--- config.mk ---
export PLATFORM = asap7
export DESIGN_NAME = cdb_arbiter
export DESIGN_NICKNAME = d
export VERILOG_FILES = /design/src/rtl/cdb_arbiter_pkg.sv /design/src/rtl/cdb_fifo.sv /design/src/rtl/cdb_arbiter.sv
export SDC_FILE = /design/constraint.sdc
export NUM_CORES = 1
export LEC_CHECK = 0
export ABC_CLOCK_PERIOD_IN_PS = 370
export BUFFER_PORTS_ARGS = -buffer_cell BUFx2_ASAP7_75t_R
export CAP_MARGIN = 20
export CORE_ASPECT_RATIO = 0.8
export CORE_MARGIN = 1
export CORE_UTILIZATION = 55
export CORNER = TC
export DETAILED_ROUTE_END_ITERATION = 8
export GPL_ROUTABILITY_DRIVEN = 0
export HOLD_SLACK_MARGIN = 12.0
export PLACE_DENSITY_LB_ADDON = 0.25
export SYNTH_ARGS = -nofsm -noshare
export SYNTH_HDL_FRONTEND = slang
export SYNTH_SLANG_ARGS = --single-unit
--- constraint.sdc ---
# times in ps, capacitances in fF
create_clock -name clk_in -period 370 [get_ports clk_in]
set_input_delay 18.5 -clock clk_in [delete_from_list [all_inputs] [get_ports clk_in]]
set_output_delay 18.5 -clock clk_in [all_outputs]
set_load 2 [all_outputs]
--- src/rtl/cdb_arbiter_pkg.sv ---
// Shared types and constants for the common-data-bus arbiter and its source FIFOs.
// Packet layouts here fix the bit order of the FIFO payloads.
package cdb_arbiter_pkg;

    localparam int DATA_W  = 32;
    localparam int ENTRY_W = 5;

    typedef enum logic {
        SRC_ALU = 1'b0,
        SRC_LSB = 1'b1
    } cdb_src_e;

    localparam logic CDB_SRC_ALU = 1'b0;
    localparam logic CDB_SRC_LSB = 1'b1;

    typedef struct packed {
        logic [DATA_W-1:0]  result;
        logic [DATA_W-1:0]  pc;
        logic [ENTRY_W-1:0] entry;
    } alu_pkt_t;

    typedef struct packed {
        logic [DATA_W-1:0]  result;
        logic [ENTRY_W-1:0] entry;
    } lsb_pkt_t;

    localparam int ALU_PKT_W = $bits(alu_pkt_t);
    localparam int LSB_PKT_W = $bits(lsb_pkt_t);

endpackage

--- src/rtl/cdb_fifo.sv ---
// Per-source result FIFO: circular buffer with registered occupancy count.
// Push into a full FIFO and pop from an empty one are ignored here as a safety net.
module cdb_fifo #(
    parameter int WIDTH = 37,
    parameter int DEPTH = 4,
    parameter int PTR_W = 2
) (
    input  logic             clk,
    input  logic             rst,
    input  logic             push,
    input  logic             pop,
    input  logic             flush,
    input  logic [WIDTH-1:0] wdata,
    output logic [WIDTH-1:0] head,
    output logic             full,
    output logic             empty
);

    localparam logic [PTR_W:0] FULL_CNT = (PTR_W+1)'(DEPTH);

    logic [WIDTH-1:0] mem_r [DEPTH];
    logic [PTR_W-1:0] wr_ptr_r;
    logic [PTR_W-1:0] rd_ptr_r;
    logic [PTR_W:0]   count_r;
    logic             push_s;
    logic             pop_s;

    assign full   = (count_r == FULL_CNT);
    assign empty  = (count_r == {(PTR_W+1){1'b0}});
    assign head   = mem_r[rd_ptr_r];
    assign push_s = push && !full && !flush;
    assign pop_s  = pop && !empty && !flush;

    // Pointer and occupancy bookkeeping; flush returns to the empty state.
    always_ff @(posedge clk or posedge rst) begin
        if (rst) begin
            wr_ptr_r <= {PTR_W{1'b0}};
            rd_ptr_r <= {PTR_W{1'b0}};
            count_r  <= {(PTR_W+1){1'b0}};
        end else if (flush) begin
            wr_ptr_r <= {PTR_W{1'b0}};
            rd_ptr_r <= {PTR_W{1'b0}};
            count_r  <= {(PTR_W+1){1'b0}};
        end else begin
            if (push_s) begin
                wr_ptr_r <= wr_ptr_r + PTR_W'(1'b1);
            end
            if (pop_s) begin
                rd_ptr_r <= rd_ptr_r + PTR_W'(1'b1);
            end
            case ({push_s, pop_s})
                2'b10:   count_r <= count_r + (PTR_W+1)'(1'b1);
                2'b01:   count_r <= count_r - (PTR_W+1)'(1'b1);
                default: count_r <= count_r;
            endcase
        end
    end

    // Payload storage; contents are only meaningful between wr_ptr and rd_ptr.
    always_ff @(posedge clk) begin
        if (push_s) begin
            mem_r[wr_ptr_r] <= wdata;
        end
    end

endmodule

--- src/rtl/cdb_arbiter.sv ---
// Round-robin arbiter between the ALU and load/store result FIFOs, driving the
// registered common data bus that feeds ROB, RS and LSB wakeup.
import cdb_arbiter_pkg::*;

module cdb_arbiter #(
    parameter int FIFO_DEPTH = 4,
    parameter int PTR_W      = 2
) (
    input  logic                clk_in,
    input  logic                rst_in,
    input  logic                rdy_in,
    input  logic                roll_back,
    input  logic                alu_valid,
    input  logic [DATA_W-1:0]   alu_result,
    input  logic [DATA_W-1:0]   alu_pc,
    input  logic [ENTRY_W-1:0]  alu_entry,
    output logic                alu_full,
    input  logic                lsb_valid,
    input  logic [DATA_W-1:0]   lsb_result,
    input  logic [ENTRY_W-1:0]  lsb_entry,
    output logic                lsb_full,
    output logic                cdb_valid,
    output logic [DATA_W-1:0]   cdb_result,
    output logic [DATA_W-1:0]   cdb_pc,
    output logic [ENTRY_W-1:0]  cdb_entry,
    output logic                cdb_src,
    output logic                overflow
);

    logic     active_s;
    logic     flush_s;
    logic     alu_push_s;
    logic     lsb_push_s;
    logic     alu_pop_s;
    logic     lsb_pop_s;
    logic     alu_empty_s;
    logic     lsb_empty_s;
    alu_pkt_t alu_wdata_s;
    lsb_pkt_t lsb_wdata_s;
    alu_pkt_t alu_head_s;
    lsb_pkt_t lsb_head_s;
    logic     grant_valid_s;
    cdb_src_e grant_src_s;
    cdb_src_e last_grant_r;

    assign active_s    = rdy_in && !roll_back;
    assign flush_s     = rdy_in && roll_back;
    // Full flags come from the registered count, so a same-cycle pop never frees a slot.
    assign alu_push_s  = active_s && alu_valid && !alu_full;
    assign lsb_push_s  = active_s && lsb_valid && !lsb_full;
    assign alu_pop_s   = active_s && grant_valid_s && (grant_src_s == SRC_ALU);
    assign lsb_pop_s   = active_s && grant_valid_s && (grant_src_s == SRC_LSB);
    assign alu_wdata_s = '{result: alu_result, pc: alu_pc, entry: alu_entry};
    assign lsb_wdata_s = '{result: lsb_result, entry: lsb_entry};

    cdb_fifo #(
        .WIDTH (ALU_PKT_W),
        .DEPTH (FIFO_DEPTH),
        .PTR_W (PTR_W)
    ) u_alu_fifo (
        .clk   (clk_in),
        .rst   (rst_in),
        .push  (alu_push_s),
        .pop   (alu_pop_s),
        .flush (flush_s),
        .wdata (alu_wdata_s),
        .head  (alu_head_s),
        .full  (alu_full),
        .empty (alu_empty_s)
    );

    cdb_fifo #(
        .WIDTH (LSB_PKT_W),
        .DEPTH (FIFO_DEPTH),
        .PTR_W (PTR_W)
    ) u_lsb_fifo (
        .clk   (clk_in),
        .rst   (rst_in),
        .push  (lsb_push_s),
        .pop   (lsb_pop_s),
        .flush (flush_s),
        .wdata (lsb_wdata_s),
        .head  (lsb_head_s),
        .full  (lsb_full),
        .empty (lsb_empty_s)
    );

    // Grant selection: alternate when both sources wait, otherwise serve whoever has data.
    always_comb begin
        grant_valid_s = 1'b0;
        grant_src_s   = SRC_ALU;
        if (!alu_empty_s && !lsb_empty_s) begin
            grant_valid_s = 1'b1;
            grant_src_s   = (last_grant_r == SRC_ALU) ? SRC_LSB : SRC_ALU;
        end else if (!alu_empty_s) begin
            grant_valid_s = 1'b1;
            grant_src_s   = SRC_ALU;
        end else if (!lsb_empty_s) begin
            grant_valid_s = 1'b1;
            grant_src_s   = SRC_LSB;
        end else begin
            grant_valid_s = 1'b0;
            grant_src_s   = SRC_ALU;
        end
    end

    // Broadcast registers and round-robin history; everything holds while rdy_in is low.
    always_ff @(posedge clk_in or posedge rst_in) begin
        if (rst_in) begin
            cdb_valid    <= 1'b0;
            cdb_result   <= {DATA_W{1'b0}};
            cdb_pc       <= {DATA_W{1'b0}};
            cdb_entry    <= {ENTRY_W{1'b0}};
            cdb_src      <= CDB_SRC_ALU;
            last_grant_r <= SRC_LSB;
        end else if (rdy_in) begin
            if (roll_back) begin
                cdb_valid    <= 1'b0;
                last_grant_r <= SRC_LSB;
            end else if (grant_valid_s) begin
                cdb_valid    <= 1'b1;
                last_grant_r <= grant_src_s;
                case (grant_src_s)
                    SRC_ALU: begin
                        cdb_result <= alu_head_s.result;
                        cdb_pc     <= alu_head_s.pc;
                        cdb_entry  <= alu_head_s.entry;
                        cdb_src    <= CDB_SRC_ALU;
                    end
                    SRC_LSB: begin
                        cdb_result <= lsb_head_s.result;
                        cdb_pc     <= {DATA_W{1'b0}};
                        cdb_entry  <= lsb_head_s.entry;
                        cdb_src    <= CDB_SRC_LSB;
                    end
                    default: begin
                        cdb_valid <= 1'b0;
                    end
                endcase
            end else begin
                cdb_valid <= 1'b0;
            end
        end
    end

    // Sticky flag for any push that hit a full FIFO; survives roll_back.
    always_ff @(posedge clk_in or posedge rst_in) begin
        if (rst_in) begin
            overflow <= 1'b0;
        end else if (active_s && ((alu_valid && alu_full) || (lsb_valid && lsb_full))) begin
            overflow <= 1'b1;
        end
    end

endmodule
==> results of run 1 <==
==> power by group through the flow <==
| stage | Combinational [mW] | Clock, mW | Sequential [mW] |
|---|---|---|---|
| after floorplan | 2.28 | 0 | 3.30 |
| after global placement | 2.60 | 0 | 3.34 |
| after detailed placement | 2.63 | 0 | 3.35 |
| after CTS | 2.88 | 1.18 | 3.30 |
| after global routing | 3.07 | 1.22 | 3.34 |
| final | 2.93 | 1.17 | 3.30 |
==> per-stage QoR <==
step                util [%]  instances
detailed placement     57.27       2822
global route           66.99       3515
global placement       57.27       2822
floorplan                  -       2576
finish                 66.99       3515
CTS                    66.18       3448
==> cells in the final DEF (no fill, tap or decap), types with 3 or more instances in the layout <==
| cell | n |
|---|---|
| BUFx16f | 24 |
| OA21x2 | 44 |
| AO21x2 | 10 |
| INVx3 | 8 |
| TIEHIx1 | 87 |
| AO21x1 | 521 |
| AO222x2 | 31 |
| BUFx2 | 830 |
| BUFx8 | 6 |
| AND3x1 | 19 |
| INVx5 | 4 |
| OAI21x1 | 64 |
| BUFx6f | 18 |
| AND5x1 | 10 |
| AOI21x1 | 3 |
| OR4x1 | 4 |
| BUFx10 | 6 |
| OR3x1 | 19 |
| OA211x2 | 120 |
| XNOR2x2 | 3 |
| OR2x2 | 62 |
| DFFASRHQNx1 | 87 |
| NAND2x1 | 162 |
| AO22x1 | 32 |
| INVx4 | 4 |
| INVx1 | 237 |
| BUFx3 | 22 |
| NOR2x1 | 353 |
| AND2x2 | 76 |
| DFFHQNx1 | 424 |
==> state kept, by name, indices dropped and copies added (netlist names) <==
name,cells
cdb_entry,5
cdb_pc,32
cdb_result,32
cdb_src,1
cdb_valid,1
last_grant_r,1
overflow,1
u_alu_fifo.count_r,3
u_alu_fifo.mem_r,276
u_alu_fifo.rd_ptr_r,2
u_alu_fifo.wr_ptr_r,2
u_lsb_fifo.count_r,3
u_lsb_fifo.mem_r,148
u_lsb_fifo.rd_ptr_r,2
u_lsb_fifo.wr_ptr_r,2
==> kinds of logic after synthesis <==
| logic type | after synthesis | synth area share, % |
|---|---|---|
| AO/OA/AOI/OAI | 831 | 25.10 |
| XOR/XNOR | 3 | 0.1447 |
| buffers and inverters | 431 | 8.636 |
| flip-flops | 511 | 47.11 |
| other | 1 | 0.01316 |
| AND/OR/NAND/NOR | 713 | 19.00 |
==> layout make-up <==
cell class              count  area share [%]
clock buffers              35           2.423
clock inverters            15          0.4281
inverters                 244           2.703
multi-input cells        1547           36.59
flip-flops and latches    511           38.97
well taps                 203           1.473
tie cells                  87          0.9469
repair buffers            873           16.46
==> worst min-delay path, cell delays in order <==
cell and delay (ps):
BUFx2 15, BUFx2 17, BUFx2 17, BUFx2 18
BUFx2 21, OA21x2 24
==> metal layers <==
| metal | global-route usage (%) | routed length, µm | up-vias |
|---|---|---|---|
| M5 | 2.072 | 187 | 0 |
| M1 | - | - | 9739 |
| M7 | 0 | 0 | - |
| M4 | 1.951 | 697 | 182 |
| M3 | 25.34 | 3615 | 1412 |
| M2 | 27.98 | 2637 | 13280 |
| M6 | 0 | 0 | 0 |
==> worst paths after layout <==
check | endpoint | slack, ps | cells after the start
min in group asynchronous | u_alu_fifo.rd_ptr_r[1]$_DFFE_PP0P_ | 19 | 7
worst max-delay path | u_alu_fifo.mem_r[2][8]$_DFFE_PP_ | 13 | 7
worst max register to register | u_alu_fifo.mem_r[2][8]$_DFFE_PP_ | 13 | 7
max in group asynchronous | last_grant_r$_DFFE_PP1P_ | 237 | 7
worst min-delay path | u_lsb_fifo.mem_r[3][3]$_DFFE_PP_ | 15 | 6
worst min register to register | u_alu_fifo.mem_r[3][49]$_DFFE_PP_ | 65 | 2
==> results.sh, run 1 <==
export IMPL_post_drt_wl_per_cell_um=2.031
export IMPL_holdWs_ps=14.67
export IMPL_ant_nets=0
export IMPL_synth_area_top_cells="DFFHQNx1 37%, AO21x1 14%, DFFASRHQNx1 9.9%"
export IMPL_worst_setup_path_type="flip-flop to flip-flop"
export IMPL_clock_latency_ps=102
export IMPL_power_switching_mw=2.350
export IMPL_fillers=2896
export IMPL_fin_crit_sh_pct=96.41
export IMPL_cts_setup_buffers=0
export IMPL_cts_tree="built"
export IMPL_grt_remaining_overflow=0
export IMPL_clkTransAtPathRegs_ps=19
export IMPL_grt_pass1_wl_um=11190
export IMPL_crit_fanout=92
export IMPL_period_minus_slack_ps=356.7
export IMPL_crit_family="simple AND/OR/NAND/NOR gates"
export IMPL_setup_viol=0
export IMPL_max_freq_mhz=2803
export IMPL_ios=186
export IMPL_yosys_warnings=1
export IMPL_vias=24610
export IMPL_num_antenna_cells=0
export IMPL_synthToLayoutAreaGrowth_pct=20.89
export IMPL_synthFlopType="DFFHQNx1"
export IMPL_drive_gt1_share_pct=38.71
export IMPL_synth_largest_area_cell="DFFHQNx1"
export IMPL_finClkSkew_ps=11.28
export IMPL_synth_cell_types=39
export IMPL_ctsHtreeMaxLevel=1
export IMPL_worstReg2RegStart="u_alu_fifo.count_r[0]$_DFFE_PP0P_"
export IMPL_coreArea_um2=599.9
export IMPL_cp_buffers_inverters=2
export IMPL_seq_area_frac_synth_pct=47.11
export IMPL_syn_area_um2=332.4
export IMPL_tns_ps=0
export IMPL_clock_sinks=511
export IMPL_slowest_stage="DFFASRHQNx1"
export IMPL_ir_worst_vdd_uv=12260
export IMPL_drv_slew=0
export IMPL_crit_path_end_kind="flip-flop"
export IMPL_hold_class="input pin to flip-flop"
export IMPL_nets=3403
export IMPL_synthArstFlopShare_pct=17.03
export IMPL_synth_top_cell_area_share_pct=37.19
export IMPL_grt_pass1_vias=22930
export IMPL_hold_viol=0
export IMPL_drc=0
export IMPL_clkPwrFrac_pct=15.8
export IMPL_p_per_area_nw_per_um2=18410
export IMPL_grt_setup_unrepaired="no"
export IMPL_startpoint_type="flip-flop"
export IMPL_min_from="lsb_entry[3]"
export IMPL_place_ws_ps=45.12
export IMPL_synth_most_common_cell="AO21x1"
export IMPL_dpl_cell_area_um2=343.6
export IMPL_hpwl_um=4225
export IMPL_worstPathArrival_ps=446
export IMPL_first_iter_violations=471
export IMPL_syn_avg_cell_area_um2=0.1335
export IMPL_totalPowerFinal_mw=7.398
export IMPL_cts_buffers_inserted=27
export IMPL_grt_max_degree=151
export IMPL_ff_latch_area_um2=156.6
export IMPL_p_leak_nw=340.5
export IMPL_ctsHoldBuffers=576
export IMPL_internal_power_mw=5.047
export IMPL_worst_slack_ps=13.27
export IMPL_chipHeight_um=23.99
export IMPL_crit_start="u_alu_fifo.count_r[0]$_DFFE_PP0P_"
export IMPL_ctsResizeCount=0
export IMPL_syn_inst=2490
export IMPL_placementRows=81
export IMPL_status="completed"
export IMPL_io_buffers=185
export IMPL_finish_instance_area_um2=401.9
export IMPL_dr_pass1_iters=4
export IMPL_viasPerCell=7.001
export IMPL_synth_seq_cells=511
export IMPL_critPathRequiredTime_ps=459
export IMPL_routed_wl_um=7138
export IMPL_die_area_um2=707.4
export IMPL_grt_usage_pct=11.80
export IMPL_pwr_share_seq_pct=44.6
export IMPL_multiInputGateArea_um2=147.1
export IMPL_cts_root_buf="BUFx8"
export IMPL_tightestPinTransition_ps=256.0
export IMPL_path_cells="NAND2x2 -> OR2x6 -> AND5x1 -> BUFx10 -> NOR2x1 -> AO21x1 -> BUFx2"
export IMPL_ys_top_cells_by_count="521 x AO21x1, 424 x DFFHQNx1, 353 x NOR2x1"
export IMPL_slew_headroom_pct=19.99
export IMPL_pwr_share_comb_pct=39.6
export IMPL_die_w_um=29.49
export IMPL_cpPeakStageDelay_ps=92
export IMPL_start_util_pct=55.41
export IMPL_swShare_pct=31.77
export IMPL_cts_max_path_buffers=3
export IMPL_max_cap_viol_count=0
(Power assumes the default switching activity.)
==> inputs of run 2 (changes only) <==
--- a/config.mk
+++ b/config.mk
@@ -5,6 +5,7 @@
 export SDC_FILE = /design/constraint.sdc
 export NUM_CORES = 1
 export LEC_CHECK = 0
+export ABC_AREA = 1
 export ABC_CLOCK_PERIOD_IN_PS = 370
 export BUFFER_PORTS_ARGS = -buffer_cell BUFx2_ASAP7_75t_R
 export CAP_MARGIN = 20
==> results.sh, run 2 <==
export IMPL_layout_commonest_cell="BUFx2"
export IMPL_grt_remaining_overflow=0
export IMPL_dpl_cell_area_um2=340.2
export IMPL_drive_gt1_share_pct=37.83
export IMPL_ir_worst_vdd_uv=12600
export IMPL_drc=0
export IMPL_grt_util_m2_pct=28.94
export IMPL_status="complete, but fails checks"
export IMPL_synthFlopType="DFFHQNx1"
export IMPL_yosys_area_share_xor_xnor_pct=0.09832
export IMPL_holdWs_ps=15.41
export IMPL_grt_pass1_wl_um=11250
export IMPL_ff2ff_path_depth=7
export IMPL_grt_max_degree=141
export IMPL_die_area_um2=695.2
export IMPL_yosys_warnings=1
export IMPL_seq_area_frac_synth_pct=48.01
export IMPL_post_drt_wl_per_cell_um=2.114
export IMPL_synthArstFlopShare_pct=17.03
export IMPL_synth_compound_area_share_pct=28.81
export IMPL_die_w_um=29.23
export IMPL_synth_comb_area_leader="compound AO/OA/AOI/OAI gates"
export IMPL_ctsResizeCount=0
export IMPL_r2r_setup_slack_ps=-3
export IMPL_crit_start="u_lsb_fifo.count_r[0]$_DFFE_PP0P_"
export IMPL_synth_largest_area_cell="DFFHQNx1"
export IMPL_yosys_area_share_simple_pct=16.46
export IMPL_finClkSkew_ps=11.82
export IMPL_syn_avg_cell_area_um2=0.1372
export IMPL_vias=24120
export IMPL_ys_top_cells_by_count="562 x AO21x1, 424 x DFFHQNx1, 386 x NAND2x1"
export IMPL_max_cap_viol_count=0
export IMPL_setup_viol=3
export IMPL_synth_most_common_cell="AO21x1"
export IMPL_grt_busiest_layer="M2"
export IMPL_largest_register_ff_count=276
export IMPL_clock_latency_ps=100
export IMPL_totalPowerFinal_mw=7.630
export IMPL_tns_ps=-4.996
export IMPL_routed_wl_um=7098
export IMPL_drv_slew=0
export IMPL_max_freq_mhz=2684
export IMPL_syn_area_um2=326.2
export IMPL_period_minus_slack_ps=372.6
export IMPL_synth_cell_types=31
export IMPL_viasPerCell=7.184
export IMPL_clock_sinks=511
export IMPL_ff_latch_area_um2=156.6
export IMPL_fin_crit_sh_pct=100.7
export IMPL_reg_top3="u_alu_fifo.mem_r x276, u_lsb_fifo.mem_r x148"
export IMPL_ctsHtreeMaxLevel=1
export IMPL_cts_max_path_buffers=3
export IMPL_grt_use_m4_pct=1.940
export IMPL_io_buffers=185
export IMPL_worstReg2RegStart="u_lsb_fifo.count_r[0]$_DFFE_PP0P_"
export IMPL_place_ws_ps=18.90
export IMPL_crit_fanout=32
export IMPL_synth_top_cell_area_share_pct=37.90
export IMPL_cts_tree="built"
export IMPL_synthToLayoutAreaGrowth_pct=21.21
export IMPL_worst_slack_ps=-2.599
export IMPL_fillers=2862
export IMPL_start_util_pct=55.60
export IMPL_worstPathArrival_ps=447
export IMPL_p_leak_nw=333.0
export IMPL_chipHeight_um=23.78
export IMPL_hold_viol=0
export IMPL_synth_seq_cells=511
export IMPL_syn_inst=2378
export IMPL_cts_buffers_inserted=27
export IMPL_crit_path_end="cdb_result[16]$_DFFE_PP0P_"
export IMPL_hold_class="input pin to flip-flop"
export IMPL_grt_usage_pct=12.03
export IMPL_crit_path_end_kind="flip-flop"
export IMPL_ios=186
export IMPL_final_cell_mix="770 x BUFx2, 562 x AO21x1, 424 x DFFHQNx1, 386 x NAND2x1, 288 x OA21x2"
export IMPL_slew_headroom_pct=27.67
export IMPL_grt_setup_unrepaired="no"
export IMPL_critPathRequiredTime_ps=445
export IMPL_ant_nets=0
export IMPL_coreArea_um2=586.7
export IMPL_num_antenna_cells=0
export IMPL_tightestPinTransition_ps=231.5
export IMPL_synthAdderAreaFrac_pct=0
export IMPL_first_iter_violations=412
export IMPL_dr_pass1_iters=4
export IMPL_clkTransAtPathRegs_ps=19
export IMPL_worst_setup_path_type="flip-flop to flip-flop"
export IMPL_top_register="u_alu_fifo.mem_r"
export IMPL_grt_pass1_vias=22810
export IMPL_use_m3_pct=25.80
export IMPL_placementRows=80
export IMPL_hpwl_um=4201
export IMPL_startpoint_type="flip-flop"
export IMPL_finish_instance_area_um2=395.4
export IMPL_r2r_end="cdb_result[16]$_DFFE_PP0P_"
export IMPL_nets=3248
export IMPL_cts_root_buf="BUFx8"
export IMPL_violations="negative setup slack"
export IMPL_synth_area_top_cells="DFFHQNx1 38%, AO21x1 15%, NAND2x1 10%"
export IMPL_p_per_area_nw_per_um2=19300
export IMPL_multiInputGateArea_um2=148.0
-- run 2: changes by cell type in the layout (fill, tap and decap cells not counted), moves of 71 or more --
cell and change:
AND2x2 -71, INVx1 -136, NAND2x1 +224, NOR2x1 -196, OA211x2 -120, OA21x2 +244
-- run 2: worst min path at each step --
stage	end	start	depth (start not counted)	slack, ps
after floorplan	u_alu_fifo.mem_r[0][0]$_DFFE_PP_	alu_entry[0]	1	27
after global placement	cdb_pc[2]$_DFFE_PP0P_	rst_in	2	46
after detailed placement	cdb_pc[2]$_DFFE_PP0P_	rst_in	2	47
after CTS	cdb_valid$_DFFE_PP0P_	rdy_in	3	-46
after global routing	u_alu_fifo.mem_r[2][18]$_DFFE_PP_	alu_pc[13]	6	12
final	u_alu_fifo.mem_r[0][47]$_DFFE_PP_	alu_result[10]	6	15
-- run 2: power by group --
part	internal, mW	switching [mW]
clock network	0.643	0.580
registers	2.81	0.480
logic	1.69	1.43
total	5.14	2.49
-- run 2: cells by family after synthesis --
logic type | after synthesis
compound gates | 974
other cells | 1
simple gates | 598
flops | 511
buf+inv | 292
xor+xnor | 2
-- run 2: repair_timing --
| item | CTS | global route |
|---|---|---|
| setup buffers | 0 | 6 |
| hold buffers | 555 | 28 |
| endpoints found under the setup margin | 0 | 54 |
| hold endpoints to repair | 527 | 39 |
-- run 2: per-stage QoR --
step                std cells  util, %
floorplan                2464        -
global placement         2719    57.98
detailed placement       2719    57.98
CTS                      3323    66.95
global route             3357    67.40
finish                   3357    67.40
-- run 2: area by class of cell --
type / count / area share, %
sequential: 511 / 39.61
multi-input combinational: 1574 / 37.43
timing repair buffer: 826 / 16.19
clock buffer: 39 / 2.780
tap: 201 / 1.482
inverter: 109 / 1.254
tie: 87 / 0.9624
clock inverter: 10 / 0.2876
-- run 2: routing by layer --
metal	share of wire, %	routed length (µm)	up-vias
M1	-	-	9380
M5	2.6	185	2
M7	0	0	-
M2	37	2643	13200
M6	0	0	0
M3	50	3578	1367
M4	9.7	690	163
-- run 2: worst max-delay path, cell delays in order (launching register included) --
cell,delay [ps]
DFFASRHQNx1,79
BUFx3,31
NAND3x1,23
OAI21x1,26
BUFx3,39
NOR2x1,31
BUFx6f,34
AO221x1,49
==> inputs of run 3 (changes only) <==
--- a/config.mk
+++ b/config.mk
@@ -17,6 +17,7 @@
 export GPL_ROUTABILITY_DRIVEN = 0
 export HOLD_SLACK_MARGIN = 12.0
 export PLACE_DENSITY_LB_ADDON = 0.25
+export RECOVER_POWER = 25
 export SYNTH_ARGS = -nofsm -noshare
 export SYNTH_HDL_FRONTEND = slang
 export SYNTH_SLANG_ARGS = --single-unit
==> results.sh, run 3 (synthesized netlist as in run 2, its figures left out) <==
export IMPL_worst_slack_ps=-2.437
export IMPL_grt_pass1_vias=22810
export IMPL_top_register="u_alu_fifo.mem_r"
export IMPL_coreArea_um2=586.7
export IMPL_io_buffers=185
export IMPL_first_iter_violations=412
export IMPL_drive_gt1_share_pct=37.80
export IMPL_cpPeakStageDelay_ps=79
export IMPL_p_leak_nw=332.8
export IMPL_p_per_area_nw_per_um2=19300
export IMPL_slowest_stage="DFFASRHQNx1"
export IMPL_worstPathArrival_ps=447
export IMPL_placementRows=80
export IMPL_die_w_um=29.23
export IMPL_nets=3248
export IMPL_grt_setup_unrepaired="no"
export IMPL_fillers=2863
export IMPL_final_cell_mix="772 x BUFx2, 562 x AO21x1, 424 x DFFHQNx1, 386 x NAND2x1, 288 x OA21x2"
export IMPL_largest_register_ff_count=276
export IMPL_grt_pass1_wl_um=11250
export IMPL_vias=24100
export IMPL_reg_top3="u_alu_fifo.mem_r x276, u_lsb_fifo.mem_r x148"
export IMPL_period_minus_slack_ps=372.4
export IMPL_viasPerCell=7.180
export IMPL_drv_slew=0
export IMPL_hold_viol=0
export IMPL_post_drt_wl_per_cell_um=2.114
export IMPL_tns_ps=-4.517
export IMPL_start_util_pct=55.60
export IMPL_max_freq_mhz=2685
export IMPL_fin_crit_sh_pct=100.7
export IMPL_ant_nets=0
export IMPL_totalPowerFinal_mw=7.629
export IMPL_crit_fanout=32
export IMPL_worst_setup_path_type="flip-flop to flip-flop"
export IMPL_setup_viol=3
export IMPL_tightestPinTransition_ps=231.5
export IMPL_finClkSkew_ps=11.82
export IMPL_chipHeight_um=23.78
export IMPL_holdWs_ps=15.41
export IMPL_ctsHtreeMaxLevel=1
export IMPL_ir_worst_vdd_uv=12600
export IMPL_status="complete, but fails checks"
export IMPL_clock_latency_ps=100
export IMPL_r2r_setup_slack_ps=-2
export IMPL_synthToLayoutAreaGrowth_pct=21.17
export IMPL_grt_usage_pct=12.03
export IMPL_die_area_um2=695.2
export IMPL_layout_commonest_cell="BUFx2"
export IMPL_path_cells="BUFx3 -> NAND3x1 -> OAI21x1 -> BUFx3 -> NOR2x1 -> BUFx6f -> AO221x1"
export IMPL_dr_pass1_iters=4
export IMPL_drc=0
export IMPL_crit_path_end_kind="flip-flop"
export IMPL_critPathRequiredTime_ps=445
export IMPL_violations="negative setup slack"
export IMPL_ios=186
export IMPL_cts_root_buf="BUFx8"
export IMPL_crit_top_cell="BUFx3"
export IMPL_cts_max_path_buffers=3
export IMPL_grt_remaining_overflow=0
export IMPL_cts_buffers_inserted=27
export IMPL_routed_wl_um=7098
export IMPL_num_antenna_cells=0
export IMPL_startpoint_type="flip-flop"
export IMPL_cts_tree="built"
export IMPL_clock_sinks=511
export IMPL_clkTransAtPathRegs_ps=19
export IMPL_slew_headroom_pct=27.67
export IMPL_max_cap_viol_count=0
export IMPL_hold_class="input pin to flip-flop"
export IMPL_hpwl_um=4201
export IMPL_grt_max_degree=141
==> run 3: cell types whose count changed in the layout (fill, tap and decap cells not counted) <==
cell    before  now
BUFx3       26   25
INVx3        7    6
BUFx6f      25   24
BUFx2      770  772
INVx1      101  102
==> run 3: timing repair <==
item,in CTS,in global routing
hold buffers,555,28
endpoints found under the setup margin,0,54
hold endpoints to repair,527,39
gates resized for setup,0,0
setup buffers,0,6
==> run 3: metrics by stage <==
| step | util [%] | cells | setup WS [ps] | area, µm² |
|---|---|---|---|---|
| after floorplan | - | 2464 | 19.34 | 330.0 |
| after global placement | 57.98 | 2719 | 24.23 | 340.2 |
| after detailed placement | 57.98 | 2719 | 18.90 | 340.2 |
| after CTS | 66.95 | 3323 | 8.277 | 392.8 |
| after global routing | 67.38 | 3357 | 0.7449 | 395.3 |
| final | 67.38 | 3357 | -2.437 | 395.3 |
==> run 3: worst paths after layout <==
kind,startpoint,end,cells past startpoint
worst max-delay path,u_lsb_fifo.count_r[0]$_DFFE_PP0P_,cdb_result[16]$_DFFE_PP0P_,7
worst min-delay path,alu_result[10],u_alu_fifo.mem_r[0][47]$_DFFE_PP_,6
worst max register to register,u_lsb_fifo.count_r[0]$_DFFE_PP0P_,cdb_result[16]$_DFFE_PP0P_,7
worst min register to register,cdb_pc[26]$_DFFE_PP0P_,cdb_pc[26]$_DFFE_PP0P_,1
max in group asynchronous,rst_in,last_grant_r$_DFFE_PP1P_,7
min in group asynchronous,rst_in,cdb_pc[12]$_DFFE_PP0P_,7
==> run 3: per-layer routing <==
| metal | wire length, µm | global-route usage [%] |
|---|---|---|
| M7 | 0 | 0 |
| M5 | 185 | 1.714 |
| M2 | 2642 | 28.94 |
| M6 | 0 | 0 |
| M3 | 3579 | 25.80 |
| M4 | 690 | 1.940 |
==> run 3: critical path, delay by kind of cell, from the launching register on <==
family / cells / cell delay [ps]
flip-flops: 1 / 79
AND/OR/NAND/NOR: 2 / 54
AO/OA/AOI/OAI: 2 / 75
buffers and inverters: 3 / 104
==> run 3: report_power, final <==
part           internal (mW)  total (mW)  switching [mW]
registers               2.81        3.29           0.480
clock network          0.643        1.22           0.580
logic                   1.69        3.12            1.43
total                   5.14        7.63            2.49
==> run 3: area by class of cell <==
type | count | area (µm²) | share of cell area (%)
Clock inverter | 10 | 1.137 | 0.2877
Tie cell | 87 | 3.805 | 0.9627
Clock buffer | 39 | 10.99 | 2.781
Timing Repair Buffer | 826 | 63.95 | 16.18
Inverter | 109 | 4.928 | 1.247
Sequential cell | 511 | 156.6 | 39.62
Multi-Input combinational cell | 1574 | 148.0 | 37.44
Tap cell | 201 | 5.861 | 1.483
